==> src/rtl/instruction_fetch_pkg.sv <==
// ----------------------------------------------------------------------------
// instruction_fetch_pkg
// Shared definitions for the instruction fetch stage: the fetch FSM state
// encoding and the instruction / memory byte widths.
// ----------------------------------------------------------------------------
package instruction_fetch_pkg;

  localparam int INST_W      = 16;
  localparam int INST_BYTE_W = 8;

  typedef enum logic [2:0] {
    S_IDLE    = 3'd0,
    S_LO_REQ  = 3'd1,
    S_LO_WAIT = 3'd2,
    S_HI_REQ  = 3'd3,
    S_HI_WAIT = 3'd4,
    S_VALID   = 3'd5,
    S_DRAIN   = 3'd6,
    S_FAULT   = 3'd7
  } fetch_state_e;

endpackage

==> src/rtl/instruction_fetch.sv <==
// ----------------------------------------------------------------------------
// instruction_fetch
// Fetches 16-bit instructions as two little-endian byte reads from a
// byte-wide, variable-latency instruction memory, starting at pc. The word is
// offered to the decoder with a valid/ready handshake; pc_advance pulses in
// the handshake cycle. flush aborts the fetch in progress and discards any
// memory response still owed.
//
// Optional feature (macro IFETCH_MISALIGN_CHECK_EN): an odd pc raises
// fetch_fault instead of issuing a request, held until flush. Without the
// macro odd addresses are fetched as given and fetch_fault is tied low.
//
// Ports
//   clk, rst_n          clock, asynchronous active-low reset
//   pc                  current program counter, used in S_LO_REQ
//   flush               abort current fetch, refetch from pc
//   mem_req/mem_addr    one-cycle read strobe and byte address
//   mem_rdata/rvalid    read byte and its valid strobe (one per request)
//   instr/instr_valid   assembled instruction {byte@addr+1, byte@addr}
//   instr_ready         decoder accepts instr
//   pc_advance          pulse in the handshake cycle
//   fetch_fault         misaligned-fetch fault
// ----------------------------------------------------------------------------
module instruction_fetch
  import instruction_fetch_pkg::*;
#(
  parameter int I_ADDR_W     = 12,
  parameter int INST_W_BYTES = 2
) (
  input  logic                   clk,
  input  logic                   rst_n,
  input  logic [I_ADDR_W-1:0]    pc,
  input  logic                   flush,
  output logic                   mem_req,
  output logic [I_ADDR_W-1:0]    mem_addr,
  input  logic [INST_BYTE_W-1:0] mem_rdata,
  input  logic                   mem_rvalid,
  output logic [INST_W-1:0]      instr,
  output logic                   instr_valid,
  input  logic                   instr_ready,
  output logic                   pc_advance,
  output logic                   fetch_fault
);

  localparam logic [I_ADDR_W-1:0] ADDR_ONE = {{(I_ADDR_W-1){1'b0}}, 1'b1};

  if (INST_W_BYTES != 2) begin : g_bad_inst_bytes
    $error("instruction_fetch supports only INST_W_BYTES == 2");
  end

  fetch_state_e             state_q, state_d;
  logic [I_ADDR_W-1:0]      fetch_addr_q, fetch_addr_d;
  logic [INST_BYTE_W-1:0]   lo_byte_q, lo_byte_d;
  logic [INST_W-1:0]        instr_q, instr_d;
  logic                     instr_valid_q;
  logic                     mem_req_q;
  logic                     misalign_s;
  logic                     lo_req_s;

`ifdef IFETCH_MISALIGN_CHECK_EN
  assign misalign_s = pc[0];
`else
  assign misalign_s = 1'b0;
`endif

  assign lo_req_s = (state_q == S_LO_REQ);

  // mem_req_q marks the request states; a misaligned pc suppresses the
  // low-byte strobe. The low address comes straight from pc so that a pc
  // updated at the handshake edge is the one fetched next.
  assign mem_req     = mem_req_q & ~(lo_req_s & misalign_s);
  assign mem_addr    = !mem_req ? {I_ADDR_W{1'b0}} :
                       lo_req_s ? pc : (fetch_addr_q + ADDR_ONE);
  assign instr       = instr_q;
  assign instr_valid = instr_valid_q;
  assign pc_advance  = instr_valid_q & instr_ready & ~flush;

  // Next-state and datapath capture; flush outranks every other event.
  always_comb begin
    state_d      = state_q;
    fetch_addr_d = fetch_addr_q;
    lo_byte_d    = lo_byte_q;
    instr_d      = instr_q;
    case (state_q)
      S_IDLE: begin
        state_d = S_LO_REQ;
      end
      S_LO_REQ: begin
        if (misalign_s) begin
          // No request went out, so nothing is owed to drain.
          if (flush) begin
            state_d = S_LO_REQ;
          end else begin
            state_d = S_FAULT;
          end
        end else begin
          fetch_addr_d = pc;
          if (flush) begin
            state_d = S_DRAIN;
          end else begin
            state_d = S_LO_WAIT;
          end
        end
      end
      S_LO_WAIT: begin
        if (mem_rvalid) begin
          if (flush) begin
            state_d = S_LO_REQ;
          end else begin
            lo_byte_d = mem_rdata;
            state_d   = S_HI_REQ;
          end
        end else if (flush) begin
          state_d = S_DRAIN;
        end else begin
          state_d = S_LO_WAIT;
        end
      end
      S_HI_REQ: begin
        if (flush) begin
          state_d = S_DRAIN;
        end else begin
          state_d = S_HI_WAIT;
        end
      end
      S_HI_WAIT: begin
        if (mem_rvalid) begin
          if (flush) begin
            state_d = S_LO_REQ;
          end else begin
            instr_d = {mem_rdata, lo_byte_q};
            state_d = S_VALID;
          end
        end else if (flush) begin
          state_d = S_DRAIN;
        end else begin
          state_d = S_HI_WAIT;
        end
      end
      S_VALID: begin
        // Both a flush and a completed handshake restart at the current pc.
        if (flush || instr_ready) begin
          state_d = S_LO_REQ;
        end else begin
          state_d = S_VALID;
        end
      end
      S_DRAIN: begin
        // Further flushes are absorbed; only the owed response moves us on.
        if (mem_rvalid) begin
          state_d = S_LO_REQ;
        end else begin
          state_d = S_DRAIN;
        end
      end
      S_FAULT: begin
        if (flush) begin
          state_d = S_LO_REQ;
        end else begin
          state_d = S_FAULT;
        end
      end
      default: begin
        state_d = S_IDLE;
      end
    endcase
  end

  // State, address and byte-assembly registers plus registered output flags.
  always_ff @(posedge clk or negedge rst_n) begin
    if (!rst_n) begin
      state_q       <= S_IDLE;
      fetch_addr_q  <= {I_ADDR_W{1'b0}};
      lo_byte_q     <= {INST_BYTE_W{1'b0}};
      instr_q       <= {INST_W{1'b0}};
      instr_valid_q <= 1'b0;
      mem_req_q     <= 1'b0;
    end else begin
      state_q       <= state_d;
      fetch_addr_q  <= fetch_addr_d;
      lo_byte_q     <= lo_byte_d;
      instr_q       <= instr_d;
      instr_valid_q <= (state_d == S_VALID);
      mem_req_q     <= (state_d == S_LO_REQ) || (state_d == S_HI_REQ);
    end
  end

`ifdef IFETCH_MISALIGN_CHECK_EN
  logic fetch_fault_q;

  // Fault flag follows residency in S_FAULT.
  always_ff @(posedge clk or negedge rst_n) begin
    if (!rst_n) begin
      fetch_fault_q <= 1'b0;
    end else begin
      fetch_fault_q <= (state_d == S_FAULT);
    end
  end

  assign fetch_fault = fetch_fault_q;
`else
  assign fetch_fault = 1'b0;
`endif

endmodule
==> config.mk <==
export PLATFORM = asap7
export DESIGN_NAME = instruction_fetch
export DESIGN_NICKNAME = d
export VERILOG_FILES = /design/src/rtl/instruction_fetch_pkg.sv /design/src/rtl/instruction_fetch.sv
export SDC_FILE = /design/constraint.sdc
export NUM_CORES = 1
export LEC_CHECK = 0
export ABC_AREA = 1
export BUFFER_PORTS_ARGS = -buffer_cell BUFx2_ASAP7_75t_R
export CORE_MARGIN = 1
export CORE_UTILIZATION = 34
export CORNER = BC
export DETAILED_ROUTE_END_ITERATION = 7
export PLACE_DENSITY = 0.66
export SLEW_MARGIN = 5
export SYNTH_ARGS = -nofsm -noshare
export SYNTH_HDL_FRONTEND = slang
export SYNTH_SLANG_ARGS = --single-unit
export TNS_END_PERCENT = 20
==> constraint.sdc <==
# times in ps, capacitances in fF
create_clock -name clk -period 245 [get_ports clk]
set_input_delay 49 -clock clk [delete_from_list [all_inputs] [get_ports clk]]
set_output_delay 49 -clock clk [all_outputs]
set_load 0.5 [all_outputs]
==> asap7_excerpts/config.mk <==
# Excerpt of asap7/config.mk
# The design's config.mk overrides what is set with ?=.
export DONT_USE_CELLS          = *x1p*_ASAP7* *xp*_ASAP7*
export DONT_USE_CELLS          += SDF* ICG*
export IO_PLACER_H             ?= M4
export IO_PLACER_V             ?= M5
export PLACE_DENSITY ?= 0.60
export MIN_ROUTING_LAYER       ?= M2
export MIN_CLK_ROUTING_LAYER   ?= M4
export MAX_ROUTING_LAYER       ?= M7
==> asap7_excerpts/tech.lef <==
# Excerpt of asap7/lef/asap7_tech_1x_201209.lef
LAYER M1
  TYPE ROUTING ;
  DIRECTION VERTICAL ;
  PITCH 0.036 ;
  WIDTH 0.018 ;
END M1
LAYER M2
  TYPE ROUTING ;
  DIRECTION HORIZONTAL ;
  WIDTH 0.018 ;
  PITCH 0.045 0.036 ;
END M2
LAYER M3
  TYPE ROUTING ;
  DIRECTION VERTICAL ;
  PITCH 0.036 ;
  WIDTH 0.018 ;
END M3
LAYER M4
  TYPE ROUTING ;
  DIRECTION HORIZONTAL ;
  PITCH 0.048 ;
  WIDTH 0.024 ;
END M4
LAYER M5
  TYPE ROUTING ;
  DIRECTION VERTICAL ;
  PITCH 0.048 ;
  WIDTH 0.024 ;
END M5
LAYER M6
  TYPE ROUTING ;
  DIRECTION HORIZONTAL ;
  PITCH 0.064 ;
  WIDTH 0.032 ;
END M6
LAYER M7
  TYPE ROUTING ;
  DIRECTION VERTICAL ;
  PITCH 0.064 ;
  WIDTH 0.032 ;
  TYPE ROUTING ;
  DIRECTION VERTICAL ;
END M7
# Excerpt of asap7/lef/asap7sc7p5t_28_R_1x_220121a.lef
SITE asap7sc7p5t
  CLASS CORE ;
  SIZE 0.054 BY 0.270 ;
END asap7sc7p5t
==> asap7_excerpts/setRC.tcl <==
# Excerpt of asap7/setRC.tcl
# Resistance in kohm and capacitance in fF, per um of wire. Final timing uses extracted values instead.
set_layer_rc -layer M2 -resistance 4.62311E-02 -capacitance 1.84542E-01
set_layer_rc -layer M3 -resistance 3.63251E-02 -capacitance 1.53955E-01
set_layer_rc -layer M4 -resistance 2.03083E-02 -capacitance 1.89434E-01
set_layer_rc -layer M5 -resistance 1.93005E-02 -capacitance 1.71593E-01
set_layer_rc -layer M6 -resistance 1.18619E-02 -capacitance 1.76146E-01
set_layer_rc -layer M7 -resistance 1.25311E-02 -capacitance 1.47030E-01
set_wire_rc -signal -resistance 3.23151E-02 -capacitance 1.73323E-01
set_wire_rc -clock -resistance 5.13971E-02 -capacitance 1.44549E-01
==> asap7_excerpts/cells.lib <==
/* Excerpt of the cell library that the flow read, with its values unchanged. Cells: for some kinds
   of gate, the type with the most instances after synthesis of the first run. Some cells of the
   worst setup path after layout of the first run are included. Some of that path's arcs have their
   delay table, with only the index points near the path's slews and loads. Units and nominal
   conditions, the same in each file, are given once. Other cells, attributes and tables are
   omitted. */
/* asap7/lib/NLDM/asap7sc7p5t_AO_RVT_FF_nldm_211120.lib.gz */
library (asap7sc7p5t_AO_RVT_FF_nldm_211120) {
  delay_model : table_lookup;
  capacitive_load_unit (1,ff);
  leakage_power_unit : "1pW";
  time_unit : "1ps";
  voltage_unit : "1V";
  nom_temperature : 0;
  nom_voltage : 0.77;
  operating_conditions (PVT_0P77V_0C) {
    process : 1;
    temperature : 0;
    voltage : 0.77;
  }
  lu_table_template (delay_template_7x7_x1) {
    variable_1 : input_net_transition;
    variable_2 : total_output_net_capacitance;
  }
  cell (AOI21x1_ASAP7_75t_R) {
    area : 0.11664;
    leakage_power () {
      value : 80.7926;
    }
    pin (Y) {
      direction : output;
      function : "(!A1 * !B) + (!A2 * !B)";
      timing () {
        related_pin : "A2";
        timing_sense : negative_unate;
        timing_type : combinational;
        cell_rise (delay_template_7x7_x1) {
          index_1 ("5, 10");
          index_2 ("0.72, 1.44, 2.88");
          values ( \
            "7.57595, 9.43794, 13.1391", \
            "8.77546, 10.6628, 14.3608" \
          );
        }
      }
    }
    pin (A1) {
      direction : input;
      capacitance : 1.23979;
    }
    pin (A2) {
      direction : input;
      capacitance : 1.08977;
    }
    pin (B) {
      direction : input;
      capacitance : 1.24162;
    }
  }
}
/* asap7/lib/NLDM/asap7sc7p5t_INVBUF_RVT_FF_nldm_220122.lib.gz */
library (asap7sc7p5t_INVBUF_RVT_FF_nldm_211120) {
  lu_table_template (delay_template_7x7_x1) {
    variable_1 : input_net_transition;
    variable_2 : total_output_net_capacitance;
  }
  cell (BUFx2_ASAP7_75t_R) {
    area : 0.0729;
    pin (Y) {
      direction : output;
      function : "A";
      timing () {
        related_pin : "A";
        timing_sense : positive_unate;
        timing_type : combinational;
        cell_rise (delay_template_7x7_x1) {
          index_1 ("5, 10, 20");
          index_2 ("1.44, 2.88");
          values ( \
            "12.833, 15.1458", \
            "14.375, 16.6819", \
            "17.1077, 19.4002" \
          );
        }
      }
    }
    pin (A) {
      direction : input;
      capacitance : 0.577042;
    }
  }
  cell (INVx1_ASAP7_75t_R) {
    area : 0.04374;
    leakage_power () {
      value : 32.6162;
    }
    pin (Y) {
      direction : output;
      function : "!A";
    }
    pin (A) {
      direction : input;
      capacitance : 0.683716;
    }
  }
  cell (INVx2_ASAP7_75t_R) {
    area : 0.05832;
    pin (Y) {
      direction : output;
      function : "!A";
      timing () {
        related_pin : "A";
        timing_sense : negative_unate;
        timing_type : combinational;
        cell_rise (delay_template_7x7_x1) {
          index_1 ("20, 40");
          index_2 ("5.76, 11.52, 23.04");
          values ( \
            "15.8389, 23.4689, 38.5453", \
            "21.1601, 30.3434, 45.7047" \
          );
        }
      }
    }
    pin (A) {
      direction : input;
      capacitance : 1.32045;
    }
  }
}
/* asap7/lib/NLDM/asap7sc7p5t_OA_RVT_FF_nldm_211120.lib.gz */
library (asap7sc7p5t_OA_RVT_FF_nldm_211120) {
  lu_table_template (delay_template_7x7_x1) {
    variable_1 : input_net_transition;
    variable_2 : total_output_net_capacitance;
  }
  cell (OA21x2_ASAP7_75t_R) {
    area : 0.10206;
    pin (Y) {
      direction : output;
      function : "(A1 * B) + (A2 * B)";
      timing () {
        related_pin : "A1";
        timing_sense : positive_unate;
        timing_type : combinational;
        cell_fall (delay_template_7x7_x1) {
          index_1 ("5, 10, 20");
          index_2 ("1.44, 2.88, 5.76");
          values ( \
            "16.9888, 19.4744, 23.5925", \
            "18.0556, 20.5361, 24.6566", \
            "20.2547, 22.7275, 26.8179" \
          );
        }
      }
    }
    pin (A1) {
      direction : input;
      capacitance : 0.618357;
    }
    pin (A2) {
      direction : input;
      capacitance : 0.64849;
    }
    pin (B) {
      direction : input;
      capacitance : 0.636321;
    }
  }
}
/* asap7/lib/NLDM/asap7sc7p5t_SIMPLE_RVT_FF_nldm_211120.lib.gz */
library (asap7sc7p5t_SIMPLE_RVT_FF_nldm_250407) {
  lu_table_template (delay_template_7x7) {
    variable_1 : input_net_transition;
    variable_2 : total_output_net_capacitance;
  }
  cell (NAND2x1_ASAP7_75t_R) {
    area : 0.08748;
    cell_leakage_power : 73.0228;
    leakage_power () {
      value : 73.0228;
    }
    pin (Y) {
      direction : output;
      function : "(!A) + (!B)";
      timing () {
        related_pin : "B";
        timing_sense : negative_unate;
        timing_type : combinational;
        cell_fall (delay_template_7x7) {
          index_1 ("20, 40");
          index_2 ("1.44, 2.88, 5.76");
          values ( \
            "9.95867, 13.8238, 19.9753", \
            "12.2779, 17.3905, 25.3686" \
          );
        }
      }
    }
    pin (A) {
      direction : input;
      capacitance : 1.07898;
    }
    pin (B) {
      direction : input;
      capacitance : 1.08055;
    }
  }
  cell (NOR2x1_ASAP7_75t_R) {
    area : 0.08748;
    cell_leakage_power : 45.8729;
    leakage_power () {
      value : 45.8729;
    }
    pin (Y) {
      direction : output;
      function : "(!A * !B)";
    }
    pin (A) {
      direction : input;
      capacitance : 1.08944;
    }
    pin (B) {
      direction : input;
      capacitance : 1.10419;
    }
  }
  cell (NOR2x2_ASAP7_75t_R) {
    area : 0.1458;
    pin (Y) {
      direction : output;
      function : "(!A * !B)";
      timing () {
        related_pin : "B";
        timing_sense : negative_unate;
        timing_type : combinational;
        cell_fall (delay_template_7x7) {
          index_1 ("5, 10, 20");
          index_2 ("5.76, 11.52");
          values ( \
            "11.1926, 17.9782", \
            "12.7118, 19.545", \
            "15.7468, 22.679" \
          );
        }
      }
    }
    pin (A) {
      direction : input;
      capacitance : 2.10831;
    }
    pin (B) {
      direction : input;
      capacitance : 2.22658;
    }
  }
}
/* asap7/lib/NLDM/asap7sc7p5t_SEQ_RVT_FF_nldm_220123.lib */
library (asap7sc7p5t_SEQ_RVT_FF_nldm_220123) {
  lu_table_template (delay_template_7x7) {
    variable_1 : input_net_transition;
    variable_2 : total_output_net_capacitance;
  }
  cell (DFFASRHQNx1_ASAP7_75t_R) {
    area : 0.37908;
    leakage_power () {
      value : 190.671;
    }
    pin (QN) {
      direction : output;
      function : "IQN";
      timing () {
        related_pin : "CLK";
        timing_sense : non_unate;
        timing_type : rising_edge;
        cell_fall (delay_template_7x7) {
          index_1 ("20, 40");
          index_2 ("0.72, 1.44, 2.88, 5.76");
          values ( \
            "40.8568, 44.7739, 51.0991, 60.73", \
            "45.0069, 48.9207, 55.2367, 64.8754" \
          );
        }
      }
    }
    pin (CLK) {
      direction : input;
      capacitance : 0.503152;
    }
    pin (D) {
      direction : input;
      capacitance : 0.623429;
    }
    pin (RESETN) {
      direction : input;
      capacitance : 0.802909;
    }
    pin (SETN) {
      direction : input;
      capacitance : 1.16446;
    }
    ff (IQN,IQNN) {
      clear : "!SETN";
      clocked_on : "CLK";
      next_state : "!D";
      preset : "!RESETN";
    }
  }
}
# After elaboration in Yosys (flattened, before gate mapping)

Cells that the tools add are included.

RAM bits: 0
ROM bits: 0
Bits of input ports: 25
Bits in registers: 41
Bits in latches: 0
Output and inout port bits: 32
Memories: 0

Reductions and logical operators: 5
Divide/modulo/power cells: 0
Bitwise logic cells: 3
Multipliers: 0
Eq/ne operators: 10
Shift-type cells: 0
Mux-type cells: 12
$lt $le $gt $ge: 0
Add/sub/neg operators: 1

Operators with widths:

| kind                    | count |
|---|---|
| $mux W12                | 2 |
| $pmux W3 S8             | 1 |
| $mux W3                 | 7 |
| $eq A3 B3 Y1 const B    | 5 |
| $add A12 B1 Y12 const B | 1 |
| $eq A3 B2 Y1 const B    | 3 |
| $eq A3 B1 Y1 const B    | 2 |
| $reduce_and A3 Y1       | 2 |
| $mux W2                 | 2 |
| $logic_not A3 Y1        | 1 |
| $and A1 B1 Y1           | 2 |
| $logic_or A1 B1 Y1      | 2 |
| $not A1 Y1              | 1 |

# Depth between registers and ports, before layout

Gate-level depths: netlist of the first run.

Word-level depth: 5
Mapped depth: 8
Gate-level depth less buffers: 7

# Least setup slack after synthesis of the first run

No wires, ideal clock.

Path type: reg2out
From: reg state_q[2]
To: out mem_addr[10]
Required time: 196.0 ps
Path buffers: 1
Stages on the path, launching flop included: 8
Data arrival time: 161.2 ps
Setup slack: 34.8 ps
Cell sequence: DFFASRHQNx1 NAND2x2 NOR2x2 BUFx6f NOR2x2 AND2x2 NAND2x1 AOI21x1

Longest elaborated chain between the ends: 3

RTL lines:

| what                   | line                     | text |
|---|---|---|
| start, declared        | instruction_fetch.sv:51  | `fetch_state_e state_q, state_d;` |
| start signal, assigned | instruction_fetch.sv:179 | `state_q <= state_d;` |
| $eq A3 B1 Y1           | instruction_fetch.sv:66  | `assign lo_req_s = (state_q == S_LO_REQ);` |
| $mux W12               | instruction_fetch.sv:73  | `lo_req_s ? pc : (fetch_addr_q + ADDR_ONE);` |
| $mux W12               | instruction_fetch.sv:72  | `assign mem_addr = !mem_req ? {I_ADDR_W{1'b0}} :` |
| end, declared          | instruction_fetch.sv:35  | `output logic [I_ADDR_W-1:0] mem_addr,` |

Every way passes these cells.

# Worst setup path after layout of the first run

From: reg state_q[2]
To: out mem_addr[7]

Same word-level chain as after synthesis.

# Use of the excerpt's cells after synthesis of the first run

Cells by type:

| library cell     | count | area (µm²) |
|---|---|---|
| DFFASRHQNx1      | 41    | 15.542 |
| INVx1            | 37    | 1.618 |
| NAND2x1          | 31    | 2.712 |
| NOR2x1           | 31    | 2.712 |
| AOI21x1          | 26    | 3.033 |
| OA21x2           | 12    | 1.225 |
| NOR2x2           | 5     | 0.729 |
| BUFx2            | 2     | 0.146 |
| INVx2            | 1     | 0.058 |
| other types (20) | 81    | 9.900 |
| all cells        | 267   | 37.675 |

# Worst setup path after layout of the first run, arc by arc

Extracted parasitics: loads include the wires, and delays are computed at the effective capacitance, not at the whole load.

Path type: reg2out
Clock arrival at the launching flip-flop: 38.0 ps

Arcs:

| library cell | timing arc | transitions | wire delay to the input (ps) | input transition (ps) | fanout | load (fF) | arc delay (ps) | output arrival (ps) |
|---|---|---|---|---|---|---|---|---|
| DFFASRHQNx1  | CLK->QN    | rise->fall  | 0.0                          | 26.2                  | 2      | 2.86      | 52.2           | 90.2 |
| NAND2x2      | A->Y       | fall->rise  | 0.2                          | 27.0                  | 2      | 3.14      | 16.7           | 107.1 |
| NOR2x2       | B->Y       | rise->fall  | 0.2                          | 18.6                  | 4      | 5.84      | 15.2           | 122.6 |
| INVx2        | A->Y       | fall->rise  | 0.4                          | 22.9                  | 8      | 8.04      | 19.3           | 142.3 |
| NAND2x1      | B->Y       | rise->fall  | 0.9                          | 29.2                  | 2      | 1.87      | 12.3           | 155.5 |
| OA21x2       | A1->Y      | fall->fall  | 0.2                          | 16.4                  | 1      | 1.23      | 19.1           | 174.7 |
| AOI21x1      | A2->Y      | fall->rise  | 0.1                          | 7.7                   | 1      | 0.89      | 8.6            | 183.5 |
| BUFx2        | A->Y       | rise->rise  | 0.1                          | 15.8                  | 1      | 0.71      | 14.8           | 198.4 |

Data arrival time: 198.4 ps
Required time: 196.0 ps
Setup slack: -2.4 ps

==> reports/results.tsv, run 1 <==
metric	value	unit
status	finished, violations left	
violations	setup timing	
max-vdd-ir-drop	8.66	mV
p_sw_share	42.0	%
post-route-drc-count	0	
synth_flop_cell	DFFASRHQNx1	
worst-setup-path-type	reg2out	
die_w	12.5	um
globalRoute.totalOverflow	0	
critPathMaxFanout	8	
crit_path_end_kind	primary output	
tightest_slew	146	ps
clock_latency	40	ps
synth_seq_cells	41	
netlist_area	37.7	um^2
fin_nets	401	
fmax	4.04	GHz
place_hpwl	503	um
placed_cell_area	44.5	um^2
relSlewSlack	54.5	%
worst_slack	-2.43	ps
crit_path_top_delay_cell	DFFASRHQNx1	
grt_pass1_wl	1.13	mm
area_delta_synth_final	23.8	%
core	107	um^2
yosys_warnings	1	
dr.first_iter.drc_count	24	
hp-class	in2reg	
num_vias	2505	
drive_gt1_share	35.3	%
p_comb_share	57.5	%
grt_max_degree	42	
timing.final.crit_share	101	%
cap_violations	0	
worst_setup_path_start_kind	register	
cts_sinks	41	
synth.distinct_cells	29	
synth_cells	267	
cts_tree	built	
crit_required	196	ps
die_area	157	um^2
synthArstFlopShare	100	%
final_core_util	43.4	%
initial_core_util	35.1	%
antenna_cells	0	
final_cell_mix	58 x BUFx2, 41 x DFFASRHQNx1, 41 x TIEHIx1	
p_sw	0.656	mW
path_clk_slew	30	ps
cts_made_buffers	5	
grt_usage	5.50	%
die_y	12.5	um
grt_pass1_vias	2461	
pwr-share-clk	8.7	%
ant_nets	0	
routed_via_density	5.53	
hold_ws	18.1	ps
finalWirelength	667	um
fin_area	46.6	um^2
ys_seq_area_share	41.3	%
synth_area_per_cell	0.141	um^2
post-place-ws	18.3	ps
crit_chain	NAND2x2, NOR2x2, INVx2, NAND2x1, OA21x2, AOI21x1, BUFx2	
reg2reg_depth	6	
setup_violations	5	
setup_tns	-5.49	ps
rsz0062_at_grt	yes	
critPathMaxStageDelay	52	ps
drv_slew	0	
wl_per_cell	1.47	um
num_io_pins	57	
pwr-share-seq	33.8	%
whs_path_depth	3	
hold_viol	0	
cp.arrival	198	ps
h-tree-depth	2	
rows	38	
internal-power	0.906	mW
power_density	33500	nW/um^2
finClkSkew	4.55	ps
cts_buffer_depth	2	
gp_congestion	0.511	
period_needed	247	ps
portBuffers	55	
p_leak	23.1	nW
final_common_cell	BUFx2	
dr.pass1.iters	2	
cts_root_buf	BUFx2	
[cell type report]
class / instances / area (um^2)
Fill cell: 576 / 60.9
Multi-Input combinational cell: 171 / 18.4
Sequential cell: 41 / 15.5
Timing Repair Buffer: 74 / 5.92
Tap cell: 76 / 2.22
Inverter: 41 / 2.00
Tie cell: 42 / 1.84
Clock buffer: 7 / 0.612
Clock inverter: 1 / 0.0729
[per-layer routing]
layer  up-vias  wire length (um)  track usage [%]
M1        1004                 -                -
M2        1356               254             12.3
M3         127               313             10.9
M4          18                79             2.60
M5           0                19             1.16
M6           0                 0                0
M7           -                 0                0
[through the flow]
step	power (mW)	instances
after floorplan	1.23	307
after global placement	1.37	433
after detailed placement	1.37	433
after CTS	1.57	453
after global routing	1.63	453
final	1.56	453
[cell families (layout without fill, tap and decap cells)]
kind of cell / count (synthesis) / count (layout) / share of synthesized area [%]
and+or+nand+nor: 107 / 107 / 29.6
other: 2 / 42 / 0.232
DFF: 41 / 41 / 41.3
AOI/OAI and AO/OA: 64 / 64 / 18.7
buffers and inverters: 53 / 123 / 10.2
[synthesized netlist by cell type, types with 2 or more instances]
master       number  area (um^2)
DFFASRHQNx1      41         15.5
INVx1            37         1.62
BUFx2             2        0.146
AO21x1            9        0.787
NOR3x1            3        0.481
OAI21x1          15         1.75
AOI21x1          26         3.03
NAND3x1           5        0.802
NOR2x1           31         2.71
NAND2x2          11         1.60
NAND2x1          31         2.71
OA21x2           12         1.22
NOR2x2            5        0.729
BUFx6f            6        0.875
BUFx12f           3        0.787
OR4x1             4        0.408
AND2x2           14         1.22
[power by group through the flow]
stage / combinational, mW / clock [mW] / sequential [mW]
final: 0.899 / 0.136 / 0.528
after global routing: 0.950 / 0.146 / 0.537
after CTS: 0.899 / 0.139 / 0.529
after detailed placement: 0.830 / 0 / 0.545
after global placement: 0.824 / 0 / 0.543
after floorplan: 0.694 / 0 / 0.539
[critical path: cells and delay by family, from the launching register on]
| family | cells | cell delay (ps) |
|---|---|---|
| AND/OR/NAND/NOR | 3 | 44 |
| AO/OA/AOI/OAI | 2 | 28 |
| flip-flops | 1 | 52 |
| buffers and inverters | 2 | 34 |
[flip-flops by register name (all words and copies together) (netlist names)]
name and cells:
lo_byte_q 8, mem_req_q 1, instr 16, instr_valid 1, fetch_addr_q 12, state_q 3
[repair_timing]
item	CTS	global route
endpoints found under the hold margin	0	0
hold buffers	0	0
setup buffers	12	0
pin swaps	4	4
endpoints found under the setup margin	12	12
resized for setup	6	7
[worst paths after layout]
| check | startpoint | endpoint | slack, ps |
|---|---|---|---|
| max in group asynchronous | rst_n | lo_byte_q[0] | 184 |
| worst max register to register | state_q[0] | instr[4] | 46 |
| min in group asynchronous | rst_n | fetch_addr_q[11] | 27 |
| worst min-delay path | mem_rdata[5] | instr[13] | 18 |
| worst min register to register | lo_byte_q[5] | instr[5] | 36 |
| worst max-delay path | state_q[2] | mem_addr[7] | -2 |
Note: power is estimated with default switching activity, not from simulation.
==> run 2, diff against run 1 <==
Settings changed: CORE_UTILIZATION 34 to 44, PLACE_DENSITY 0.66 to 0.78.
==> reports/results.tsv, run 2 (synthesized netlist as in run 1, its figures left out) <==
metric	value	unit
status	finished, violations left	
violations	setup timing	
hold_viol	0	
total_power	1.56	mW
worst-r2r-setup-slack	33	ps
timing.final.crit_share	102	%
ant_nets	0	
post-place-ws	21.9	ps
rows	33	
fmax	4.01	GHz
cts_root_buf	BUFx2	
grt_pass1_vias	2466	
drive_gt1_share	35.3	%
dr.first_iter.drc_count	27	
crit_family	flip-flops	
hp-class	in2reg	
cts_hold_buf	0	
post-route-drc-count	0	
max-vdd-ir-drop	7.63	mV
num_vias	2451	
power_density	33800	nW/um^2
placed_cell_area	44.2	um^2
rsz0062_at_grt	yes	
die_w	11.3	um
final_common_cell	BUFx2	
final_core_util	56.4	%
fin_nets	399	
die_y	11.3	um
num_io_pins	57	
crit_path_top_delay_cell	DFFASRHQNx1	
cts_made_buffers	5	
cts_sinks	41	
period_needed	249	ps
worst-setup-path-type	reg2out	
crit_chain	NAND2x2, NOR2x2, BUFx6f, NAND2x1, OA21x2, AOI21x1, BUFx2	
dr.pass1.iters	2	
final_cell_mix	57 x BUFx2, 41 x DFFASRHQNx1, 41 x TIEHIx1	
cts_tree	built	
routed_via_density	5.57	
p_sw	0.656	mW
worst_slack	-4.36	ps
pwr-share-seq	34.2	%
p_leak	22.9	nW
critPathMaxStageDelay	53	ps
core	81.8	um^2
portBuffers	55	
critPathMaxFanout	11	
antenna_cells	0	
finalWirelength	639	um
setup_violations	7	
cp.arrival	200	ps
worst_setup_path_start_kind	register	
setup_tns	-17.2	ps
crit_required	196	ps
die_area	127	um^2
cap_violations	0	
grt_usage	6.71	%
finClkSkew	3.90	ps
p_sw_share	42.1	%
relSlewSlack	56.3	%
initial_core_util	46.1	%
cts_buffer_depth	2	
internal-power	0.904	mW
h-tree-depth	2	
largest_reg_flops	16	
tightest_slew	140	ps
place_hpwl	497	um
drv_slew	0	
pwr-share-clk	9.0	%
globalRoute.totalOverflow	0	
area_delta_synth_final	22.4	%
fin_area	46.1	um^2
clock_latency	40	ps
grt_pass1_wl	1.10	mm
fill_cells	493	
gp_congestion	0.571	
grt_max_degree	42	
path_clk_slew	30	ps
wl_per_cell	1.45	um
p_comb_share	56.8	%
crit_path_end_kind	primary output	
path_buf_inv	2	
[run 2: cell types whose count changed in the layout (fill, tap and decap cells not counted), sizes merged]
cell	change
BUF	-3
[run 2: through the flow]
step                instances  hold slack, ps
global placement          423            38.7
floorplan                 307            32.1
global route              440            16.9
finish                    440            18.4
CTS                       439            18.7
detailed placement        423            39.2
[run 2: metal layers]
metal	vias to the layer above	wire [um]	track usage, %
M7	-	0	0
M6	0	0	0
M5	0	19	1.74
M4	24	63	2.84
M3	113	325	13.7
M2	1315	231	14.5
M1	999	-	-
[run 2: final cells by class]
type	count	area (um^2)	share of cell area, %
repair buffers	72	5.80	12.6
inverters	41	2.01	4.36
tie cells	42	1.84	3.98
clock inverters	1	0.0729	0.158
flip-flops and latches	41	15.5	33.7
clock buffers	6	0.598	1.30
multi-input cells	171	18.3	39.7
well taps	66	1.92	4.17
[run 2: path summary, 6_finish.rpt]
check	startpoint	endpoint	cells after the start
max	state_q[2]	mem_addr[7]	7
min	mem_rdata[6]	instr[14]	3
max reg2reg	state_q[2]	instr[5]	9
min reg2reg	lo_byte_q[3]	instr[3]	1
max in group asynchronous	rst_n	instr_valid	1
min in group asynchronous	rst_n	fetch_addr_q[5]	1
[run 2: power by group through the flow]
stage                     Clock (mW)  Combinational, mW  Sequential, mW
after floorplan                    0              0.694           0.539
after global placement             0              0.818           0.543
after detailed placement           0              0.828           0.545
after CTS                      0.142              0.884           0.534
after global routing           0.149              0.937           0.541
final                          0.141              0.886           0.533
[run 2: worst min-delay path: cells and delay by family]
family	cells	cell delay, ps
buffers and inverters	1	12
and+or+nand+nor	1	7
AOI/OAI and AO/OA	1	6
[run 2: repair_timing]
action | in CTS | in global routing
resized for setup | 9 | 4
cloned | 1 | 0
setup endpoints to repair | 12 | 12
setup buffers | 8 | 1
pin swaps | 3 | 2
==> run 3, diff against run 2 <==
Settings changed: BUFFER_PORTS_ARGS -buffer_cell BUFx2_ASAP7_75t_R to default, CTS_CLUSTER_SIZE from default to 30, DONT_BUFFER_PORTS from default to 1, PLACE_DENSITY 0.78 to 0.72.
==> reports/results.tsv, run 3 (synthesized netlist as in run 1, its figures left out) <==
metric	value	unit
status	finished, final reports clean	
finalWirelength	627	um
grt_usage	6.17	%
crit_chain	NAND2x2, NOR2x2, BUFx12f, NOR2x2, AND2x2, NAND2x1, AOI21x1	
grt-busiest-layer	M2	
critPathMaxStageDelay	54	ps
grt_max_degree	42	
largest_reg_flops	16	
rsz0062_at_grt	yes	
cts_made_buffers	5	
cts_tree	built	
timing.final.crit_share	98.4	%
cts_root_buf	BUFx2	
die_y	11.3	um
die_area	127	um^2
cap_violations	0	
path_clk_slew	34	ps
dr.first_iter.drc_count	37	
hp-start	mem_rdata[0]	
power_density	34400	nW/um^2
die_w	11.3	um
max-vdd-ir-drop	6.25	mV
relSlewSlack	57.3	%
min_to	instr[8]	
num_vias	2298	
hold_ws	3.55	ps
fmax	4.15	GHz
period_needed	241	ps
critPathMaxFanout	7	
cts_buffer_depth	2	
worst_setup_path_start_kind	register	
clock_latency	42	ps
reg2reg_depth	6	
dr.pass1.iters	3	
crit_path_end_kind	primary output	
wl_per_cell	1.60	um
initial_core_util	46.1	%
finClkSkew	4.98	ps
worst-r2r-setup-slack	55	ps
crit_path_top_delay_cell	DFFASRHQNx1	
area_delta_synth_final	13.7	%
globalRoute.totalOverflow	0	
num_io_pins	57	
hp-class	in2reg	
worst_slack	3.90	ps
antenna_cells	0	
worst-setup-path-type	reg2out	
rr_endpoint	instr[14]	
grt_pass1_wl	1.00	mm
drive_gt1_share	25.7	%
rows	33	
place_hpwl	469	um
grt_pass1_vias	2113	
fill_cells	414	
core	81.8	um^2
fin_nets	351	
setup_violations	0	
routed_via_density	5.85	
wl_m3	300	um
use_m4	3.07	%
whs_path_depth	2	
hold_viol	0	
tightest_slew	137	ps
wl_m4	81	um
p_leak	20.4	nW
h-tree-depth	2	
cts_sinks	41	
path_common_cell	NOR2x2	
drv_slew	0	
path_buf_inv	1	
crit_family	simple AND/OR/NAND/NOR gates	
gp_congestion	0.519	
final_core_util	52.4	%
post-route-drc-count	0	
wl_m2	218	um
final_cell_mix	41 x DFFASRHQNx1, 41 x TIEHIx1, 35 x INVx1	
cp.arrival	192	ps
rr_startpoint	state_q[0]	
grt_use_m3	11.9	%
ant_nets	0	
portBuffers	0	
crit_required	196	ps
total_power	1.48	mW
post-place-ws	34.6	ps
grtUsagem2	13.6	%
[run 3: cell count changes in the layout (fill, tap and decap cells not counted), sizes merged]
cell,previous run,this run
BUF,78,29
CKINVDC,0,1
INV,42,43
[run 3: how the worst max path moves through the flow]
stage / slack, ps / from / to / cells past startpoint
5_1_grt: -5 / state_q[2] / mem_addr[10] / 7
3_3_place_gp: 37 / fetch_addr_q[1] / mem_addr[10] / 6
6_report: 4 / state_q[2] / mem_addr[10] / 7
3_5_place_dp: 35 / fetch_addr_q[1] / mem_addr[10] / 6
4_1_cts: 0.9 / fetch_addr_q[0] / mem_addr[10] / 6
2_1_floorplan: 35 / state_q[2] / mem_addr[10] / 7
[run 3: worst reg2reg max path, stage by stage (launching register included)]
cell         delay [ps]
DFFASRHQNx1          54
BUFx3                29
INVx6                14
OR4x1                15
BUFx6f               29
NOR2x1               27
AOI21x1              12
[run 3: layout make-up]
class                      instances  area [um^2]  share of cell area (%)
tie                               42         1.84                    4.29
clock inverter                     3        0.554                    1.29
inverter                          41         2.00                    4.66
clock buffer                       5        0.365                   0.851
sequential                        41         15.5                    36.3
timing repair buffer              24         2.36                    5.51
tap                               66         1.92                    4.49
multi-input combinational        171         18.3                    42.6
[run 3: metrics by stage]
stage                     setup TNS, ps  cells  area, um^2
final                                 0    393        42.8
after detailed placement              0    367        40.1
after floorplan                       0    307        39.4
after global routing              -30.8    393        42.8
after CTS                             0    380        41.6
after global placement                0    367        40.1
[run 3: where the power goes]
part	total [mW]	internal, mW	switching [mW]
combinational	0.802	0.350	0.453
clock	0.142	0.0410	0.101
sequential	0.532	0.433	0.0991
total	1.48	0.823	0.652
[run 3: what timing repair did]
| action | CTS | global route |
|---|---|---|
| hold buffers | 1 | 7 |
| setup endpoints to repair | 10 | 7 |
| resized for setup | 2 | 8 |
| hold endpoints to repair | 41 | 7 |
| pin swaps | 1 | 4 |
| cloned | 0 | 2 |
| setup buffers | 4 | 4 |
[run 3: layer usage]
layer / vias to the layer above / part of all wire [%]
M5: 0 / 4.3
M1: 904 / -
M4: 30 / 13
M3: 136 / 48
M2: 1228 / 35
M7: - / 0
M6: 0 / 0
